## src/rtl/rf_mp.sv

```systemverilog
// Multi-port register file with optional write-to-read bypass and a per-register
// busy scoreboard (decode reserves a destination, writeback clears it).
module rf_mp #(
  parameter int XLEN     = 32,
  parameter int NREG     = 32,
  parameter int AW       = $clog2(NREG),
  parameter int NRD      = 2,
  parameter int NWR      = 1,
  parameter int ZERO_REG = 1,
  parameter int BYPASS   = 1
) (
  input  logic                clk,
  input  logic                rst,
  input  logic [NRD*AW-1:0]   raddr,
  output logic [NRD*XLEN-1:0] rdata,
  output logic [NRD-1:0]      rbusy,
  input  logic [NWR-1:0]      wen,
  input  logic [NWR*AW-1:0]   waddr,
  input  logic [NWR*XLEN-1:0] wdata,
  input  logic                rsv_en,
  input  logic [AW-1:0]       rsv_addr,
  output logic [NREG-1:0]     busy_vec
);

  localparam bit ZR = (ZERO_REG != 0);
  localparam bit BP = (BYPASS != 0);

  logic [XLEN-1:0] regs_q [NREG];
  logic [XLEN-1:0] regs_d [NREG];
  logic [NREG-1:0] busy_q;
  logic [NREG-1:0] busy_d;

  // Next state: writes in port order so the higher port wins; reserve applied last
  // so a new producer overrides a same-cycle writeback clear.
  always_comb begin : next_state
    logic [AW-1:0] wa;
    wa     = '0;
    regs_d = regs_q;
    busy_d = busy_q;
    for (int j = 0; j < NWR; j++) begin
      wa = waddr[j*AW +: AW];
      if (wen[j] && !(ZR && (wa == '0))) begin
        regs_d[wa] = wdata[j*XLEN +: XLEN];
        busy_d[wa] = 1'b0;
      end else begin
        regs_d[wa] = regs_d[wa];
      end
    end
    if (rsv_en && !(ZR && (rsv_addr == '0))) begin
      busy_d[rsv_addr] = 1'b1;
    end else begin
      busy_d = busy_d;
    end
  end

  // State registers with synchronous reset.
  always_ff @(posedge clk) begin
    if (rst) begin
      for (int r = 0; r < NREG; r++) begin
        regs_q[r] <= '0;
      end
      busy_q <= '0;
    end else begin
      regs_q <= regs_d;
      busy_q <= busy_d;
    end
  end

  // Read ports; the bypass is suppressed while reset is asserted so reads show
  // stored contents, and register 0 overrides everything when hardwired.
  always_comb begin : read_ports
    logic [AW-1:0]   ra;
    logic [XLEN-1:0] rd;
    logic            rb;
    ra    = '0;
    rd    = '0;
    rb    = 1'b0;
    rdata = '0;
    rbusy = '0;
    for (int i = 0; i < NRD; i++) begin
      ra = raddr[i*AW +: AW];
      rd = regs_q[ra];
      rb = busy_q[ra];
      if (BP && !rst) begin
        for (int j = 0; j < NWR; j++) begin
          if (wen[j] && (waddr[j*AW +: AW] == ra)) begin
            rd = wdata[j*XLEN +: XLEN];
            if (!(rsv_en && (rsv_addr == ra))) begin
              rb = 1'b0;
            end else begin
              rb = rb;
            end
          end else begin
            rd = rd;
          end
        end
      end else begin
        rd = rd;
      end
      if (ZR && (ra == '0)) begin
        rd = '0;
        rb = 1'b0;
      end else begin
        rb = rb;
      end
      rdata[i*XLEN +: XLEN] = rd;
      rbusy[i]              = rb;
    end
  end

  assign busy_vec = busy_q;

endmodule

```

## config.mk

```make
export PLATFORM = asap7
export DESIGN_NAME = rf_mp
export DESIGN_NICKNAME = d
export VERILOG_FILES = /design/src/rtl/rf_mp.sv
export SDC_FILE = /design/constraint.sdc
export NUM_CORES = 2
export LEC_CHECK = 0
export BUFFER_PORTS_ARGS = -buffer_cell BUFx4_ASAP7_75t_R
export CAP_MARGIN = 15
export CORE_ASPECT_RATIO = 0.6
export CORE_MARGIN = 3
export CORE_UTILIZATION = 50
export CORNER = WC
export CTS_CLUSTER_SIZE = 16
export DETAILED_ROUTE_END_ITERATION = 7
export HOLD_SLACK_MARGIN = 15.0
export PLACE_DENSITY = 0.68
export REMOVE_ABC_BUFFERS = 1
export SYNTH_ARGS = -nofsm -noshare
export SYNTH_HDL_FRONTEND = slang
export SYNTH_SLANG_ARGS = --single-unit
```

## constraint.sdc

```tcl
# times in ps, capacitances in fF
create_clock -name clk -period 820 [get_ports clk]
set_input_delay 123 -clock clk [delete_from_list [all_inputs] [get_ports clk]]
set_output_delay 123 -clock clk [all_outputs]
set_load 10 [all_outputs]
```

After elaboration in Yosys (flattened, before gate mapping) --
Index checks and enable logic that the tools add are counted.
Operators by class: $mul 0, divide/modulo/power cells 0, bitwise gates (word level) 6, add/subtract/negate cells 0, magnitude comparators 10, reductions and logical operators 15, shifts and indexed selects 0, eq/ne operators 4, muxes and demuxes 38
Operator list (number):
- $bwmux 1024 | 2
- $mux 1024 | 1
- $bmux 32 s5 | 3
- $mux 32 | 15
- $demux 32 s5 | 1
- $and 32x32->32 | 1
- $not 32->32 | 1
- $or 32x32->32 | 1
- $lt 5x6->1 const B | 4
- $eq 5x5->1 | 4
- $logic_not 5->1 | 4
- $ge 6x6->1 const B | 3
- $not 5->6 | 3
- $mux 1 | 12
- $bmux 1 s5 | 2
- $demux 1 s5 | 2
- $ge 5x1->1 const B | 2
- $logic_and 1x1->1 | 9
- $lt 6x1->1 const B | 1
- $logic_not 1->1 | 2
Storage, ports and cells: memory bits (read-only) 0, bits in registers 1056, output and inout port bits 98, bits in latches 0, bits in writable memories 0, memories 0, logic and storage cells 106

Logic depth before layout (Yosys ltp) --
depth in word-level cells 9, mapped depth 12, mapped depth without buffers 6

Worst setup path before layout --
OpenSTA, ideal clock, no wires.
path type input to output, from input port waddr[0], to output port rdata[11], arrival 615.9 ps, stages on the path 11, setup slack 81.1 ps, cells stage by stage BUFx12f > BUFx12f > BUFx12f > XOR2x1 > OR5x1 > OR3x2 > NAND2x1 > BUFx6f > BUFx12f > OR3x1 > AND3x1
Between the ends: longest elaborated chain between the ends 5
Ends and longest elaborated chain:
- start, declared | line 18 | input logic [NWR*AW-1:0] waddr,
- $eq 5x5->1 | line 86 | if (wen[j] && (waddr[j*AW +: AW] == ra)) begin
- $logic_and 1x1->1 | line 86
- $mux 32 | line 86
- $mux 32 | line 84 | if (BP && !rst) begin
- $mux 32 | line 100 | if (ZR && (ra == '0)) begin
- end, declared | line 15 | output logic [NRD*XLEN-1:0] rdata,
No other way between the ends.

Worst setup path in the final report --
from input port raddr[0], to output port rdata[2]
Between the ends: longest elaborated chain between the ends 7, elaborated cells on any way between the ends 10, classes of those cells eq/ne (1); mux (6); bitwise (1); reduce/logical (2)
Ends and longest elaborated chain:
- start, declared | line 14 | input logic [NRD*AW-1:0] raddr,
- $not 5->6 (implied by the code) | line 82 | rd = regs_q[ra];
- $bmux 32 s5 | line 82
- $mux 32 (implied by the code) (2 in series) | line 82
- $mux 32 | line 86
- $mux 32 | line 84
- $mux 32 * | line 100
Every way passes the cells marked *; elsewhere a longest branch is shown, timed or not. The select of a mux whose other input is x is not followed.

==> flow_summary_export.csv <==
group,metric,value,unit
critical_path,worstPathArrival,725,ps
die,start_util,50.59,%
power,leakagePower,13.65,uW
global_route,grt_usage,16.95,%
die,core_area,2236,sq um
global_route,grt_max_degree,99,
hold_path,min_path_type,"in2reg",
cells_and_area,layout_common_cells,"NAND2x1, OA211x2, INVx1",
clock_tree,cts_tree,"done",
cells_and_area,layout.area.seq,307.6,sq um
cells_and_area,multi_input_area,612.4,sq um
route,vias,102000,
sta,worst_slack,-28.18,ps
die,row_count,135,
power,ir_drop,2263,uV
outcome,violations,"max-slew violations, negative setup slack",
placed_design,io_buffers,152,
sta,skew,14.04,ps
critical_path,worst-path-stages,8,
route,drtIter0Drc,3864,
sta,maxSlewHeadroom,-0.8977,%
clock_tree,numCtsBuffers,75,
clock_tree,clk_path_buf_depth,3,
route,routed_wl,43.76,mm
run,cap_violations,0,
global_route,use_m4,12.96,%
synth,ys_seq_area_share,27.20,%
critical_path,endpoint,"rdata[2]",
cells_and_area,final_util,48.41,%
sta,rsz0062_at_grt,"false",
critical_path,r2r_end,"regs_q[376]",
die,pin_count,154,
critical_path,critical-path-top-delay-family,"compound AO/OA/AOI/OAI gates",
die,fp.dieH,42.84,microns
synth,synth_ff_type,"DFFHQNx1",
synth,synthCells,10240,
cells_and_area,diodes,0,
critical_path,crit_buf_inv,3,
critical_path,cp_max_fo,79,
critical_path,critical_path_class,"in2out",
route,dr.pass1.iters,6,
critical_path,crit_start,"raddr[0]",
die,die_w,67.40,microns
sta,maxSlewViolCount,4,
power,power-per-cell-area,2923,nW/um^2
placed_design,post-dp-hpwl,26.75,mm
placed_design,gp_congestion,0.6506,
clock_tree,clkLatencyLatePin,140,ps
synth,synth.distinct_cells,38,
synth,synth_area,1131,sq um
global_route,top_usage_layer,"M2",
cells_and_area,finalNetCount,8971,
route,drcViolationCount,0,
global_route,grt_pass1_wl,57.85,mm
sta,setup_tns,-28.18,ps
critical_path,path_cells,"BUFx12 > BUFx6f > OA211x2 > OA21x2 > OR3x1 > OA21x2 > OA211x2 > BUFx4",
placed_design,dpl.cell_count,9244,
clock_tree,cts_setup_buffers,0,
critical_path,r2r_slack,326,ps
sta,hold_viol_final,0,
clock_tree,path_clk_slew,21,ps
cells_and_area,final_common_cell,"NAND2x1",
critical_path,startpoint_type,"input pin",
sta,fin_crit,848.2,ps
global_route,first_global_vias,80180,
route,vias_per_cell,10.93,
cells_and_area,stdcell_count,9325,
clock_tree,root_buffer,"BUFx16f",
synth,synth_area_per_cell,0.1105,sq um
global_route,use_m3,29.95,%
clock_tree,ctsResizeCount,0,
sta,tightestPinTransition,322.9,ps
synth,ys_ff_latch,1055,
sta,setup-violations-final,1,
critical_path,worstRegToRegCells,7,
die,die_area,2888,sq um
cells_and_area,fillers,11100,
synth,yosysWarnings,1,
outcome,status,"finished with violations",
global_route,grtUsagem2,36.07,%
critical_path,slowest_delay,130,ps
cells_and_area,drive_gt1_share,31.53,%
route,routedWlPerCell,4.693,microns
clock_tree,cts.sinks,1055,
clock_tree,cts_hold_buf,0,
synth,async_flop_share,0,%
sta,fin_crit_sh,103.4,%
critical_path,end_kind,"primary output",
critical_path,crit_slowest_cell,"OA211x2",
route,antenna_left,0,
clock_tree,cts_max_level,3,
sta,fmax,1179,MHz
global_route,grt_overflow,0,
critical_path,reg2reg_from,"regs_q[920]",
critical_path,required,697,ps
cells_and_area,syn_to_final_growth,-4.304,%
[area by class of cell]
class | count | area share (%)
Clock buffer | 79 | 3.148
Clock inverter | 1 | 0.03502
Inverter | 1095 | 4.465
Multi-Input combinational cell | 6028 | 56.57
Sequential cell | 1055 | 28.42
Tap cell | 407 | 1.096
Tie cell | 1 | 0.004041
Timing Repair Buffer | 659 | 6.258
[sequential cells by signal, indices dropped and copies added, names as in the netlist]
| signal | cells |
|---|---|
| regs_q | 1024 |
| busy_vec | 31 |
[worst register-to-register path, stage delays in order, from the launching register on]
cell and delay, ps:
DFFHQNx1 102, NAND2x1 22, OA211x2 63, OA21x2 41, OR4x1 72, OR3x1 69, BUFx6f 50, AO32x1 59
[report_power, final]
| part | internal [uW] | total (uW) | switching, uW |
|---|---|---|---|
| clock | 749 | 1210 | 457 |
| combinational | 272 | 710 | 428 |
| sequential | 1230 | 1250 | 15.1 |
[stage by stage]
step / hold slack (ps) / instance area [sq um] / setup WS (ps) / total power [uW]
2_1_floorplan: 76.54 / 967.9 / -607.1 / 1697
3_3_place_gp: 79.53 / 1048 / 36.63 / 1962
3_5_place_dp: 80.03 / 1048 / 32.96 / 1966
4_1_cts: 24.48 / 1082 / 40.20 / 3119
5_1_grt: 34.86 / 1082 / 0.7708 / 3190
6_report: 44.32 / 1082 / -28.18 / 3164
[synth_stat cells (all sizes together), types with 88 or more instances]
cell type  instances  area [sq um]
AO21             625         54.68
OR3              396         34.66
NOR2             199         17.41
AOI22            101         14.73
NAND2           1341         117.3
AND3             179         15.66
OR4               88         8.981
OA211           1274         148.6
DFFHQN          1055         307.6
INV             1095         47.91
BUF             2062         163.2
AO32             966         112.7
OA21             440         44.91
AND2             301         26.33
[worst min path at each step]
stage / from / endpoint / slack [ps] / cells after the start
after floorplan: regs_q[1000] / regs_q[1000] / 77 / 1
after global placement: regs_q[1005] / regs_q[1005] / 80 / 1
after detailed placement: regs_q[1005] / regs_q[1005] / 80 / 1
after CTS: rsv_addr[0] / busy_vec[30] / 24 / 3
after global routing: rsv_addr[0] / busy_vec[30] / 35 / 3
final: rsv_addr[0] / busy_vec[30] / 44 / 3
[kinds of logic after synthesis]
family	synth area share (%)
simple gates	19.78
other cells	0.003867
xor+xnor	0.2281
flops	27.20
buf+inv	18.66
compound gates	34.12
[routing by layer]
metal | share of wire, % | wire, microns
M7 | 0.050 | 22
M6 | 0.75 | 330
M5 | 4.6 | 2030
M4 | 26 | 11470
M3 | 41 | 18010
M2 | 27 | 11900
(Power assumes the default switching activity.)
